## config.mk

```make
export PLATFORM = ihp-sg13g2
export DESIGN_NAME = ttt_tick_sequencer
export DESIGN_NICKNAME = d
export VERILOG_FILES = /design/src/rtl/ttt_tick_sequencer.sv
export SDC_FILE = /design/constraint.sdc
export NUM_CORES = 1
export LEC_CHECK = 0
export ABC_CLOCK_PERIOD_IN_PS = 1400
export BUFFER_PORTS_ARGS = -buffer_cell sg13g2_buf_2
export CORE_MARGIN = 20
export CORE_UTILIZATION = 55
export CTS_BUF_LIST = sg13g2_buf_4 sg13g2_buf_8
export CTS_CLUSTER_SIZE = 7
export DETAILED_ROUTE_END_ITERATION = 8
export GPL_ROUTABILITY_DRIVEN = 0
export GPL_TIMING_DRIVEN = 0
export PLACE_DENSITY = 0.9
export SKIP_LAST_GASP = 1
export SLEW_MARGIN = 10
export SYNTH_ARGS = -nofsm -noshare
export SYNTH_HDL_FRONTEND = slang
export SYNTH_SLANG_ARGS = --single-unit
```

## constraint.sdc

```tcl
create_clock -name clk -period 1.4 [get_ports clk]
set_input_delay 0.07 -clock clk [delete_from_list [all_inputs] [get_ports clk]]
set_output_delay 0.07 -clock clk [all_outputs]
set_load 0.1 [all_outputs]
```

## src/rtl/ttt_tick_sequencer.sv

```systemverilog
// Tick/host instruction sequencer in front of one ttt_processor.
// Optional TTT_SEQ_EVENT_FIFO_EN: 4-entry event FIFO with evt_ready backpressure.
module ttt_tick_sequencer #(
    parameter int TICK_DIV_BITS = 16,
    parameter int OVF_BITS      = 8
) (
    input  logic                     clk,
    input  logic                     rst_n,
    input  logic                     run,
    input  logic [TICK_DIV_BITS-1:0] tick_period,
    input  logic                     host_valid,
    output logic                     host_ready,
    input  logic [3:0]               host_instr,
    input  logic [7:0]               host_data,
    output logic                     rsp_valid,
    output logic [7:0]               rsp_data,
    output logic                     proc_en,
    output logic [3:0]               proc_instr,
    output logic [7:0]               proc_data,
    input  logic [7:0]               proc_data_out,
    input  logic                     proc_token_start,
    input  logic                     proc_token_stop,
    output logic                     evt_valid,
    output logic                     evt_start,
    output logic                     evt_stop,
`ifdef TTT_SEQ_EVENT_FIFO_EN
    input  logic                     evt_ready,
`endif
    output logic [OVF_BITS-1:0]      overrun_cnt
);

    typedef enum logic [2:0] {
        IDLE, H_ISSUE, H_CAP, T_ISSUE, T_CAP, C_ISSUE, C_CAP
    } state_e;

    state_e                   state_q, state_d;
    logic [TICK_DIV_BITS-1:0] cnt_q, cnt_d;
    logic                     pend_q, pend_d;
    logic [OVF_BITS-1:0]      ovf_q, ovf_d;
    logic [3:0]               hinstr_q, hinstr_d;
    logic [7:0]               hdata_q, hdata_d;
    logic                     rsp_valid_q, rsp_valid_d;
    logic [7:0]               rsp_data_q, rsp_data_d;
    logic                     tstart_q, tstart_d;
    logic                     tstop_q, tstop_d;

    logic tick;
    logic tick_go;
    logic host_acc;
    logic fifo_full;
    logic ev_push;
    logic ev_start;
    logic ev_stop;

    assign tick     = run && (cnt_q == tick_period);
    // A full event FIFO parks the tick but must not block host traffic
    assign tick_go  = (state_q == IDLE) && pend_q && !fifo_full;
    assign host_acc = host_valid && host_ready;
    assign ev_push  = (state_q == C_CAP);
    assign ev_start = tstart_q;
    assign ev_stop  = tstop_q | proc_token_stop;

    always_ff @(posedge clk) begin
        if (!rst_n) begin
            state_q     <= IDLE;
            cnt_q       <= '0;
            pend_q      <= 1'b0;
            ovf_q       <= '0;
            hinstr_q    <= '0;
            hdata_q     <= '0;
            rsp_valid_q <= 1'b0;
            rsp_data_q  <= '0;
            tstart_q    <= 1'b0;
            tstop_q     <= 1'b0;
        end else begin
            state_q     <= state_d;
            cnt_q       <= cnt_d;
            pend_q      <= pend_d;
            ovf_q       <= ovf_d;
            hinstr_q    <= hinstr_d;
            hdata_q     <= hdata_d;
            rsp_valid_q <= rsp_valid_d;
            rsp_data_q  <= rsp_data_d;
            tstart_q    <= tstart_d;
            tstop_q     <= tstop_d;
        end
    end

    always_comb begin
        state_d = state_q;
        unique case (state_q)
            IDLE: begin
                if (tick_go)         state_d = T_ISSUE;
                else if (host_valid) state_d = H_ISSUE;
            end
            H_ISSUE: state_d = H_CAP;
            H_CAP:   state_d = IDLE;
            T_ISSUE: state_d = T_CAP;
            T_CAP:   state_d = C_ISSUE;
            C_ISSUE: state_d = C_CAP;
            C_CAP:   state_d = IDLE;
            default: state_d = IDLE;
        endcase
    end

    always_comb begin
        cnt_d       = cnt_q;
        pend_d      = pend_q;
        ovf_d       = ovf_q;
        hinstr_d    = hinstr_q;
        hdata_d     = hdata_q;
        rsp_valid_d = 1'b0;
        rsp_data_d  = rsp_data_q;
        tstart_d    = tstart_q;
        tstop_d     = tstop_q;
        if (run) begin
            cnt_d = tick ? '0 : cnt_q + 1'b1;
        end
        // T_ISSUE consumes the pending tick; a coincident tick re-arms it
        if (state_q == T_ISSUE) begin
            pend_d = tick;
        end else if (tick) begin
            pend_d = 1'b1;
            if (pend_q && (ovf_q != '1)) begin
                ovf_d = ovf_q + 1'b1;
            end
        end
        if (host_acc) begin
            hinstr_d = host_instr;
            hdata_d  = host_data;
        end
        if (state_q == H_CAP) begin
            rsp_valid_d = 1'b1;
            rsp_data_d  = proc_data_out;
        end
        if (state_q == T_CAP) begin
            tstart_d = proc_token_start;
            tstop_d  = proc_token_stop;
        end
    end

    always_comb begin
        host_ready = rst_n && (state_q == IDLE) && !(pend_q && !fifo_full);
        proc_en    = 1'b0;
        proc_instr = 4'b0000;
        proc_data  = 8'h00;
        unique case (state_q)
            H_ISSUE: begin
                proc_en    = 1'b1;
                proc_instr = hinstr_q;
                proc_data  = hdata_q;
            end
            T_ISSUE: begin
                proc_en    = 1'b1;
                proc_instr = 4'b1000;
            end
            C_ISSUE: begin
                proc_en    = 1'b1;
                proc_instr = 4'b1001;
            end
            default: ;
        endcase
    end

    assign rsp_valid   = rsp_valid_q;
    assign rsp_data    = rsp_data_q;
    assign overrun_cnt = ovf_q;

`ifdef TTT_SEQ_EVENT_FIFO_EN
    logic [1:0] fifo_q [4];
    logic [1:0] fifo_d [4];
    logic [1:0] wr_q, wr_d;
    logic [1:0] rd_q, rd_d;
    logic [2:0] fcnt_q, fcnt_d;
    logic       pop;
    logic       push;

    assign fifo_full = (fcnt_q == 3'd4);
    assign evt_valid = (fcnt_q != 3'd0);
    assign pop       = evt_valid && evt_ready;
    assign push      = ev_push && (!fifo_full || pop);
    assign evt_start = evt_valid && fifo_q[rd_q][1];
    assign evt_stop  = evt_valid && fifo_q[rd_q][0];

    always_ff @(posedge clk) begin
        if (!rst_n) begin
            for (int i = 0; i < 4; i++) fifo_q[i] <= 2'b00;
            wr_q   <= '0;
            rd_q   <= '0;
            fcnt_q <= '0;
        end else begin
            for (int i = 0; i < 4; i++) fifo_q[i] <= fifo_d[i];
            wr_q   <= wr_d;
            rd_q   <= rd_d;
            fcnt_q <= fcnt_d;
        end
    end

    always_comb begin
        for (int i = 0; i < 4; i++) fifo_d[i] = fifo_q[i];
        wr_d   = wr_q;
        rd_d   = rd_q;
        fcnt_d = fcnt_q + {2'b00, push} - {2'b00, pop};
        if (push) begin
            fifo_d[wr_q] = {ev_start, ev_stop};
            wr_d         = wr_q + 2'd1;
        end
        if (pop) begin
            rd_d = rd_q + 2'd1;
        end
    end
`else
    logic evt_valid_q, evt_valid_d;
    logic evt_start_q, evt_start_d;
    logic evt_stop_q, evt_stop_d;

    assign fifo_full = 1'b0;

    always_ff @(posedge clk) begin
        if (!rst_n) begin
            evt_valid_q <= 1'b0;
            evt_start_q <= 1'b0;
            evt_stop_q  <= 1'b0;
        end else begin
            evt_valid_q <= evt_valid_d;
            evt_start_q <= evt_start_d;
            evt_stop_q  <= evt_stop_d;
        end
    end

    always_comb begin
        evt_valid_d = ev_push;
        evt_start_d = ev_push && ev_start;
        evt_stop_d  = ev_push && ev_stop;
    end

    assign evt_valid = evt_valid_q;
    assign evt_start = evt_start_q;
    assign evt_stop  = evt_stop_q;
`endif

endmodule

```

==> flow_summary_export.csv, run 1 <==
group,metric,value,unit
final_layout,fin_nets,525,
logic_synthesis,yosysWarningCount,1,
placed_design,dp_hpwl,8080,um
global_routing,grt_pass1_wl,15900,um
global_routing,grt-busiest-layer,"Metal2",
final_layout,drive_gt1_frac,0.261,
drt,wl_per_cell,22.8,um
worst_setup_path,cp.required,1.51,ns
timing,slew_viol_final,0,
power,ir_worst_vdd,0.00477,V
logic_synthesis,syn_inst,302,
cts,cts_tree,"done",
final_layout,areaGrowthSynthToFinish,35.2,%
drt,vias_per_cell,5.31,
power,power_leakage,155,nW
final_layout,regArea,2670,um^2
worst_setup_path,r2r_end,"overrun_cnt[0]$_SDFFE_PN0P_",
drt,drc,0,
logic_synthesis,synthesis.area,5060,um^2
worst_setup_path,worstPathArrival,1.47,ns
worst_setup_path,crit_fanout,8,
logic_synthesis,synth.avg_cell_area,16.7,um^2
global_routing,grt_max_degree,9,
timing,finalSetupViolCount,0,
min_path,hold_depth,3,
cts,clockBufferDepth,2,
worst_setup_path,critPathMaxStageDelay,0.21,ns
drt,wl_metal2,6440,um
timing,hold_slack,0.0113,ns
cts,cts.sink_count,54,
power,power.density,447,nW/um^2
worst_setup_path,r2r_setup_slack,0.05,ns
drt,vias,2587,
global_routing,grt_use_total,0.0783,
min_path,hold_start,"host_instr[2]",
drt,drt-initial-drc-count,199,
timing,fin_crit,1.35,ns
global_routing,grt-ovfl-total,0,
logic_synthesis,seq_area_frac_synth,0.523,
die,core.rowCount,24,
timing,period_share,0.967,
die,initial_core_util,0.584,
timing,fin_skew,0.00911,ns
final_layout,postLayoutCoreUtil,0.789,
worst_setup_path,crit_chain,"xor2_1, nor4_2, nand4_1, buf_2, buf_4, buf_4, nor2_1, mux2_1",
global_routing,grt_pass1_vias,2425,
global_routing,grt_use_metal2,0.228,
cts,htree_levels,3,
drt,dr.pass1.iters,4,
die,die_y,136,um
cts,clk_pin_slew,0.06,ns
timing,fmax,739,MHz
global_routing,grtUsagemetal4,0,
drt,routed-wl-metal4,653,um
logic_synthesis,ys_seq_elements,54,
drt,wirelength,11100,um
worst_setup_path,crit_type,"reg2reg",
worst_setup_path,crit_top_cell,"buf_4",
worst_setup_path,rr_worst_depth,8,
die,core_area,8670,um^2
final_layout,fillerInstances,374,
worst_setup_path,critPathLaunchType,"flip-flop",
worst_setup_path,worstSetupEndpointType,"flip-flop",
drt,wl_metal3,3950,um
worst_setup_path,cp.buffers_inverters,3,
die,die_w,136,um
run_status,status,"complete, no violations",
die,dieArea,18500,um^2
cts,cts_root_buf,"buf_4",
timing,tightest_slew,0.338,ns
timing,drv_fanout,0,
final_layout,multiInputGateArea,2190,um^2
min_path,whs_endpoint,"hinstr_q[2]$_SDFFE_PN0P_",
placed_design,portBuffers,75,
timing,slew_headroom,0.865,
worst_setup_path,r2r-start,"cnt_q[9]$_SDFFE_PN0P_",
worst_setup_path,critical_path.top_delay_family,"simple AND/OR/NAND/NOR gates",
die,ios,76,
global_routing,antenna_found_initial,0,
cts,clock_latency,0.23,ns
flow_run,maxCapViolCount,0,
logic_synthesis,synth_ff_type,"dfrbpq_1",
timing,rsz0062_at_grt,"true",
min_path,hp-class,"in2reg",
final_layout,antennaDiodeCount,0,
cts,numCtsBuffers,9,
logic_synthesis,synth.distinct_cells,31,
timing,hold_violations,0,
die,nWellTaps,0,
global_routing,metal3_usage,0.101,
drt,final_antenna_net_count,0,
worst_setup_path,crit_slowest_cell,"dfrbpq_2",
cell usage in the layout (no fill, tap or decap), types with 3 or more instances in the layout:
cell type | synthesis | final
buf_2 | 3 | 74
tiehi | 1 | 54
dfrbpq_1 | 54 | 41
inv_1 | 23 | 29
buf_1 | 5 | 29
nor2_1 | 26 | 26
buf_4 | 4 | 25
xor2_1 | 23 | 23
o21ai_1 | 21 | 21
nand2_1 | 21 | 20
nand3_1 | 19 | 19
and2_1 | 19 | 18
a21oi_1 | 16 | 16
nand2b_1 | 13 | 13
dfrbpq_2 | 0 | 13
nand4_1 | 11 | 11
dlygate4sd3_1 | 0 | 10
xnor2_1 | 6 | 6
nor3_2 | 2 | 5
nor3_1 | 8 | 5
and4_1 | 4 | 4
nor4_2 | 1 | 3
and3_1 | 3 | 3
mux2_1 | 3 | 3
or3_1 | 3 | 3
how the worst max path moves through the flow:
stage	startpoint	end	slack [ns]	depth (start not counted)
6_report	cnt_q[9]$_SDFFE_PN0P_	overrun_cnt[0]$_SDFFE_PN0P_	0.05	8
3_5_place_dp	cnt_q[14]$_SDFFE_PN0P_	cnt_q[11]$_SDFFE_PN0P_	-0.19	8
3_3_place_gp	cnt_q[14]$_SDFFE_PN0P_	cnt_q[10]$_SDFFE_PN0P_	0.04	7
5_1_grt	cnt_q[2]$_SDFFE_PN0P_	cnt_q[15]$_SDFFE_PN0P_	-0.04	5
4_1_cts	state_q[2]$_SDFFE_PN0P_	overrun_cnt[2]$_SDFFE_PN0P_	0.002	7
2_1_floorplan	state_q[0]$_SDFFE_PN0P_	hdata_q[5]$_SDFFE_PN0P_	-0.28	7
tightest hold or removal path, delay by kind of cell:
family / cells / cell delay, ns
AOI/OAI and AO/OA: 1 / 0.06
buffers and inverters: 2 / 0.09
area by class of cell:
class,instances,share of cell area
inverter,23,0.0183
clock inverter,6,0.00478
tie,54,0.0573
clock buffer,9,0.0191
multi-input combinational,211,0.320
timing repair buffer,118,0.169
sequential,54,0.390
buffer,12,0.0210
Yosys cell counts, types with 2 or more instances:
library cell  count  area [um^2]
xor2_1           23          334
o21ai_1          21          191
buf_2             3         27.2
nand2_1          21          152
buf_4             4         58.1
nand3_1          19          172
nor2_1           26          189
and4_1            4         58.1
buf_1             5         36.3
a21oi_1          16          145
nor3_1            8         72.6
and2_1           19          172
inv_1            23          125
or3_1             3         38.1
nor3_2            2         32.7
and3_1            3         38.1
nor4_1            3         32.7
nand4_1          11          120
dfrbpq_1         54         2650
nor2b_1           3         27.2
mux2_1            3         54.4
nand2b_1         13          118
xnor2_1           6         87.1
a221oi_1          2         29.0
per-layer routing:
layer,up-vias,share of wire
Metal5,-,0.0042
Metal4,2,0.059
Metal3,85,0.36
Metal2,1131,0.58
Metal1,1369,-
power by group:
| part | total, W | switching [W] | internal [W] |
|---|---|---|---|
| Sequential | 0.00215 | 0.0000164 | 0.00214 |
| Combinational | 0.000310 | 0.000189 | 0.000120 |
| Clock | 0.000595 | 0.000344 | 0.000251 |
| Total | 0.00306 | 0.000550 | 0.00251 |
flip-flops by register name, indices dropped and copies added, names as in the netlist:
signal	count
ev_start	1
hdata_q	8
evt_stop	1
hinstr_q	4
evt_start	1
pend_q	1
evt_valid	1
rsp_valid	1
state_q	3
overrun_cnt	8
cnt_q	16
tstop_q	1
rsp_data	8
timing repair:
item | 4_1_cts | 5_1_grt
endpoints found under the setup margin | 31 | 38
resized for setup | 17 | 14
hold buffers | 5 | 5
pin swaps | 4 | 8
setup buffers | 5 | 15
endpoints found under the hold margin | 5 | 5
kinds of logic after synthesis:
group,share of synthesized area
flip-flops,0.523
buffers and inverters,0.0535
AO/OA/AOI/OAI,0.0721
XOR/XNOR,0.0832
AND/OR/NAND/NOR,0.256
other,0.00144
multiplexers,0.0108
through the flow:
stage	area (um^2)	cells	power (W)	setup slack (ns)	TNS, ns
after global placement	6150	430	0.00243	0.0384	0
after CTS	6600	468	0.00304	0.00211	0
final	6840	487	0.00306	0.0460	0
after floorplan	5470	355	0.00236	-0.282	-3.35
after detailed placement	6250	443	0.00245	-0.191	-1.70
after global routing	6840	487	0.00314	-0.0429	-0.177
No activity file was read; power rests on OpenSTA's default activity.
==> run 2, diff against run 1 <==
- ABC_AREA: unset -> 1
- CORE_MARGIN: 20 -> unset
==> run 2 against run 1 <==
The flow now finishes with violations (negative setup slack). First-iteration DRC count grew 60%. Clock skew is essentially flat. Register-to-register slack lost 0.09 ns. Via count grew 10%. Routed wire length grew 2.8%. Utilization shrank 2.4 points. Total power grew 0.49%. Highest routed layer is now Metal4.
==> flow_summary_export.csv, run 2 <==
group,metric,value,unit
run_status,status,"finished with violations",
run_status,violations,"negative setup slack",
die,dieArea,17300,um^2
power,power_leakage,170,nW
global_routing,grt_max_degree,9,
logic_synthesis,synthesis.area,5130,um^2
die,nWellTaps,0,
placed_design,place_ws,-0.250,ns
timing,hold_violations,0,
cts,clockBufferDepth,2,
cts,clk_pin_slew,0.05,ns
drt,dr.pass1.iters,4,
die,initial_core_util,0.565,
logic_synthesis,ys_seq_elements,54,
die,die_y,132,um
die,ios,76,
timing,slew_headroom,0.910,
timing,drv_fanout,0,
cts,numCtsBuffers,9,
cts,cts_root_buf,"buf_4",
power,ir_worst_vdd,0.00281,V
worst_setup_path,worstSetupEndpointType,"flip-flop",
logic_synthesis,yosys.area.top_type,"dfrbpq_1",
final_layout,finalNonFillerCells,536,
drt,drc,0,
cts,cts_tree,"done",
final_layout,layout_commonest_cell,"buf_2",
logic_synthesis,synthMostInstantiatedCell,"inv_1",
drt,vias_per_cell,5.33,
logic_synthesis,synth_ff_type,"dfrbpq_1",
timing,slew_viol_final,0,
timing,tightest_slew,0.225,ns
die,core_area,9070,um^2
final_layout,final_cell_mix,"buf_2 (80), inv_1 (67), tiehi (54)",
flow_run,maxCapViolCount,0,
cts,clock_latency,0.23,ns
timing,finalSetupViolCount,1,
placed_design,place_inst,489,
cts,cts.sink_count,54,
worst_setup_path,cp.required,1.50,ns
min_path,hp-class,"in2reg",
drt,wl_per_cell,21.3,um
logic_synthesis,seq_area_frac_synth,0.516,
timing,rsz0062_at_grt,"true",
final_layout,fin_nets,573,
logic_synthesis,synth.avg_cell_area,14.5,um^2
min_path,hold_start,"host_data[5]",
logic_synthesis,synth.distinct_cells,24,
worst_setup_path,crit_type,"reg2reg",
die,die_w,132,um
global_routing,antenna_found_initial,0,
worst_setup_path,worstPathArrival,1.55,ns
drt,wirelength,11400,um
timing,setup_slack,-0.0471,ns
timing,fin_skew,0.00890,ns
global_routing,grt_pass1_wl,16800,um
die,core.rowCount,25,
worst_setup_path,crit_start,"cnt_q[8]$_SDFFE_PN0P_",
drt,vias,2858,
worst_setup_path,crit_fanout,4,
worst_setup_path,critPathLaunchType,"flip-flop",
logic_synthesis,yosysWarningCount,1,
drt,drt-initial-drc-count,318,
cts,htree_levels,3,
final_layout,largest_reg_flops,16,
final_layout,largest-register,"cnt_q",
global_routing,grt_use_total,0.0866,
final_layout,drive_gt1_frac,0.256,
placed_design,portBuffers,74,
logic_synthesis,synth.top_cell.area_share,0.516,
logic_synthesis,synth_area_leaders,"dfrbpq_1 (52%), inv_1 (6.6%), nor2_1 (5.1%)",
global_routing,grt_pass1_vias,2593,
timing,period_share,1.03,
final_layout,areaGrowthSynthToFinish,35.4,%
global_routing,grt-ovfl-total,0,
logic_synthesis,syn_inst,354,
placed_design,dp_hpwl,8520,um
worst_setup_path,r2r-start,"cnt_q[8]$_SDFFE_PN0P_",
logic_synthesis,synthTopCellsByCount,"inv_1 (62), dfrbpq_1 (54), nor2_1 (36)",
final_layout,antennaDiodeCount,0,
timing,fin_crit,1.45,ns
power,power.density,442,nW/um^2
timing,fmax,691,MHz
drt,final_antenna_net_count,0,
[run 2: through the flow]
| step | cell area (um^2) | util | power, W | setup TNS [ns] | hold WS, ns |
|---|---|---|---|---|---|
| 2_1_floorplan | 5550 | - | 0.00238 | -2.21 | 0.169 |
| 3_3_place_gp | 6220 | 0.686 | 0.00246 | -0.958 | 0.238 |
| 3_5_place_dp | 6280 | 0.692 | 0.00248 | -2.40 | 0.247 |
| 4_1_cts | 6630 | 0.731 | 0.00307 | 0 | 0.00334 |
| 5_1_grt | 6940 | 0.765 | 0.00317 | -1.55 | 0.00749 |
| 6_report | 6940 | 0.765 | 0.00307 | -0.0471 | 0.0178 |
[run 2: per-layer routing]
metal / GRT usage / vias to the layer above / wire (um)
Metal5: 0 / - / 0
Metal4: 0.00328 / 0 / 761
Metal3: 0.104 / 141 / 3850
Metal2: 0.261 / 1234 / 6780
Metal1: - / 1483 / -
[run 2: path summary, 6_finish.rpt]
kind / end / slack (ns) / cells past startpoint
worst min-delay path: hdata_q[5]$_SDFFE_PN0P_ / 0.02 / 3
worst max register to register: overrun_cnt[1]$_SDFFE_PN0P_ / -0.05 / 12
worst max-delay path: overrun_cnt[1]$_SDFFE_PN0P_ / -0.05 / 12
worst min register to register: rsp_data[7]$_SDFFE_PN0P_ / 0.29 / 2
[run 2: worst max-delay path, stage by stage, from the launching register on]
cell      delay [ns]
dfrbpq_2        0.22
inv_1           0.09
nand2_1         0.06
o21ai_1         0.08
nor2_2          0.08
inv_1           0.05
nor4_2          0.13
nor2b_2         0.14
buf_2           0.09
nand3_1         0.14
nor2b_2         0.11
nor2_2          0.06
nor3_2          0.07
[run 2: logic make-up after synthesis]
group,share of synthesized area
DFF,0.516
buffers and inverters,0.0828
and+or+nand+nor,0.272
AOI/OAI and AO/OA,0.0969
other,0.00141
xor gates and xnor gates,0.0311
[run 2: timing repair]
| action | 4_1_cts | 5_1_grt |
|---|---|---|
| resized for setup | 12 | 28 |
| hold buffers | 5 | 4 |
| setup buffers | 7 | 15 |
| pin swaps | 5 | 18 |
| hold endpoints to repair | 5 | 4 |
| endpoints found under the setup margin | 22 | 28 |
[run 2: power breakdown]
part           total, W  switching (W)  internal (W)
combinational  0.000329       0.000214      0.000115
sequential      0.00216      0.0000175       0.00214
clock          0.000587       0.000334      0.000253
total           0.00307       0.000566       0.00251
[run 2: area by class of cell]
cell class	instances	area [um^2]
Buffer	9	96.2
Clock buffer	9	131
Clock inverter	7	38.1
Fill cell	417	2130
Inverter	64	363
Multi-Input combinational cell	226	2190
Sequential cell	54	2660
Tie cell	54	392
Timing Repair Buffer	113	1070
==> run 3, diff against run 2 <==
- CELL_PAD_IN_SITES_DETAIL_PLACEMENT: unset -> 1
- CELL_PAD_IN_SITES_GLOBAL_PLACEMENT: unset -> 1
- CORE_UTILIZATION: 55 -> 42
==> run 3 against run 2 <==
Routed wire length up 9.8%. Register-to-register slack gained 0.07 ns. Sequential power hardly changed. Sequential cell count is the same. Clock power grew 3.6%. Hold slack better by 0.0019 ns. First-iteration DRC count down 47%. Clock-buffer cell count unchanged. Die area up 22%. Final area up 3.6%. The run now ends clean.
==> flow_summary_export.csv, run 3 (synthesis results as in run 2) <==
group,metric,value,unit
timing,slew_headroom,0.907,
die,nWellTaps,0,
drt,drt-initial-drc-count,169,
drt,vias_per_cell,5.08,
die,ios,76,
cts,clockBufferDepth,2,
final_layout,largest_reg_flops,16,
global_routing,grt-ovfl-total,0,
drt,vias,2830,
worst_setup_path,critPathLaunchType,"flip-flop",
placed_design,dp_hpwl,9130,um
final_layout,drive_gt1_frac,0.262,
timing,fmax,728,MHz
placed_design,portBuffers,74,
power,ir_worst_vdd,0.00743,V
cts,cts_tree,"done",
final_layout,final_cell_mix,"buf_2 (76), inv_1 (64), tiehi (54)",
flow_run,maxCapViolCount,0,
die,die_y,146,um
die,core_area,11600,um^2
final_layout,finalNonFillerCells,557,
cts,numCtsBuffers,9,
cts,clock_latency,0.24,ns
timing,fin_crit,1.37,ns
global_routing,grt_pass1_vias,2847,
timing,setup_slack,0.0267,ns
die,dieArea,21200,um^2
cts,cts.sink_count,54,
cts,htree_levels,3,
timing,fin_skew,0.0112,ns
power,power.total,0.00311,W
timing,period_share,0.981,
die,die_w,146,um
worst_setup_path,crit_type,"reg2reg",
cts,clk_pin_slew,0.06,ns
worst_setup_path,cp.required,1.52,ns
final_layout,areaGrowthSynthToFinish,40.3,%
timing,finalSetupViolCount,0,
final_layout,fin_nets,594,
global_routing,grt_max_degree,9,
global_routing,grt_use_total,0.0788,
timing,hold_violations,0,
timing,slew_viol_final,0,
global_routing,antenna_found_initial,0,
timing,drv_fanout,0,
worst_setup_path,worstSetupEndpointType,"flip-flop",
placed_design,place_inst,489,
drt,drc,0,
power,power.density,432,nW/um^2
timing,rsz0062_at_grt,"true",
worst_setup_path,worstPathArrival,1.49,ns
final_layout,largest-register,"cnt_q",
min_path,hp-class,"in2reg",
final_layout,layout_commonest_cell,"buf_2",
drt,final_antenna_net_count,0,
global_routing,grt_pass1_wl,18800,um
worst_setup_path,crit_fanout,4,
timing,tightest_slew,0.233,ns
die,core.rowCount,28,
cts,cts_root_buf,"buf_4",
drt,wl_per_cell,22.5,um
final_layout,antennaDiodeCount,0,
placed_design,place_ws,-0.332,ns
power,power_leakage,251,nW
drt,dr.pass1.iters,4,
run_status,status,"complete, no violations",
drt,wirelength,12500,um
die,initial_core_util,0.441,
-- run 3: worst paths after layout --
kind | end | from | slack (ns) | cells past startpoint
worst max-delay path | overrun_cnt[1]$_SDFFE_PN0P_ | cnt_q[8]$_SDFFE_PN0P_ | 0.03 | 12
worst min-delay path | tstop_q$_SDFFE_PN0P_ | proc_token_stop | 0.02 | 3
worst max register to register | overrun_cnt[1]$_SDFFE_PN0P_ | cnt_q[8]$_SDFFE_PN0P_ | 0.03 | 12
worst min register to register | evt_start$_SDFF_PN0_ | ev_start$_SDFFE_PN0P_ | 0.28 | 1
-- run 3: what timing repair did --
item,4_1_cts,5_1_grt
cloned,0,0
hold buffers,10,3
endpoints found under the setup margin,22,31
setup buffers,20,24
gates resized for setup,17,37
pin swaps,7,20
endpoints found under the hold margin,10,3
-- run 3: worst max-delay path, cell delays in order (launching register included) --
cell,delay (ns)
dfrbpq_2,0.22
inv_2,0.05
nand2_1,0.04
o21ai_1,0.06
nor2_2,0.08
inv_1,0.06
nor4_2,0.14
nor2b_2,0.15
buf_2,0.09
nand3_1,0.12
buf_1,0.10
nor2_1,0.07
nor3_2,0.05
-- run 3: final cells by class --
type,count,area (um^2)
flip-flops and latches,54,2670
fillers,840,4440
plain buffers,9,98.0
repair buffers,134,1310
clock inverters,7,38.1
tie cells,54,392
multi-input cells,226,2180
inverters,64,368
clock buffers,9,131
-- run 3: where the power goes --
group	internal [W]	switching [W]
combinational	0.000130	0.000217
clock	0.000253	0.000355
sequential	0.00214	0.0000173
-- run 3: metrics by stage --
stage | instance area (um^2) | utilization | TNS [ns] | hold slack (ns)
after detailed placement | 6280 | 0.540 | -3.80 | 0.250
after floorplan | 5550 | - | -2.21 | 0.169
final | 7190 | 0.618 | 0 | 0.0197
after global placement | 6220 | 0.535 | -1.83 | 0.245
after CTS | 6830 | 0.587 | -0.0376 | 0.00151
after global routing | 7190 | 0.618 | -1.07 | 0.00103
-- run 3: per-layer routing --
metal	routed length (um)	track usage	part of all wire	vias to the layer above
Metal1	-	-	-	1529
Metal2	7870	0.230	0.63	1268
Metal3	4480	0.102	0.36	33
Metal4	169	0	0.014	0
Metal5	0	0	0	-
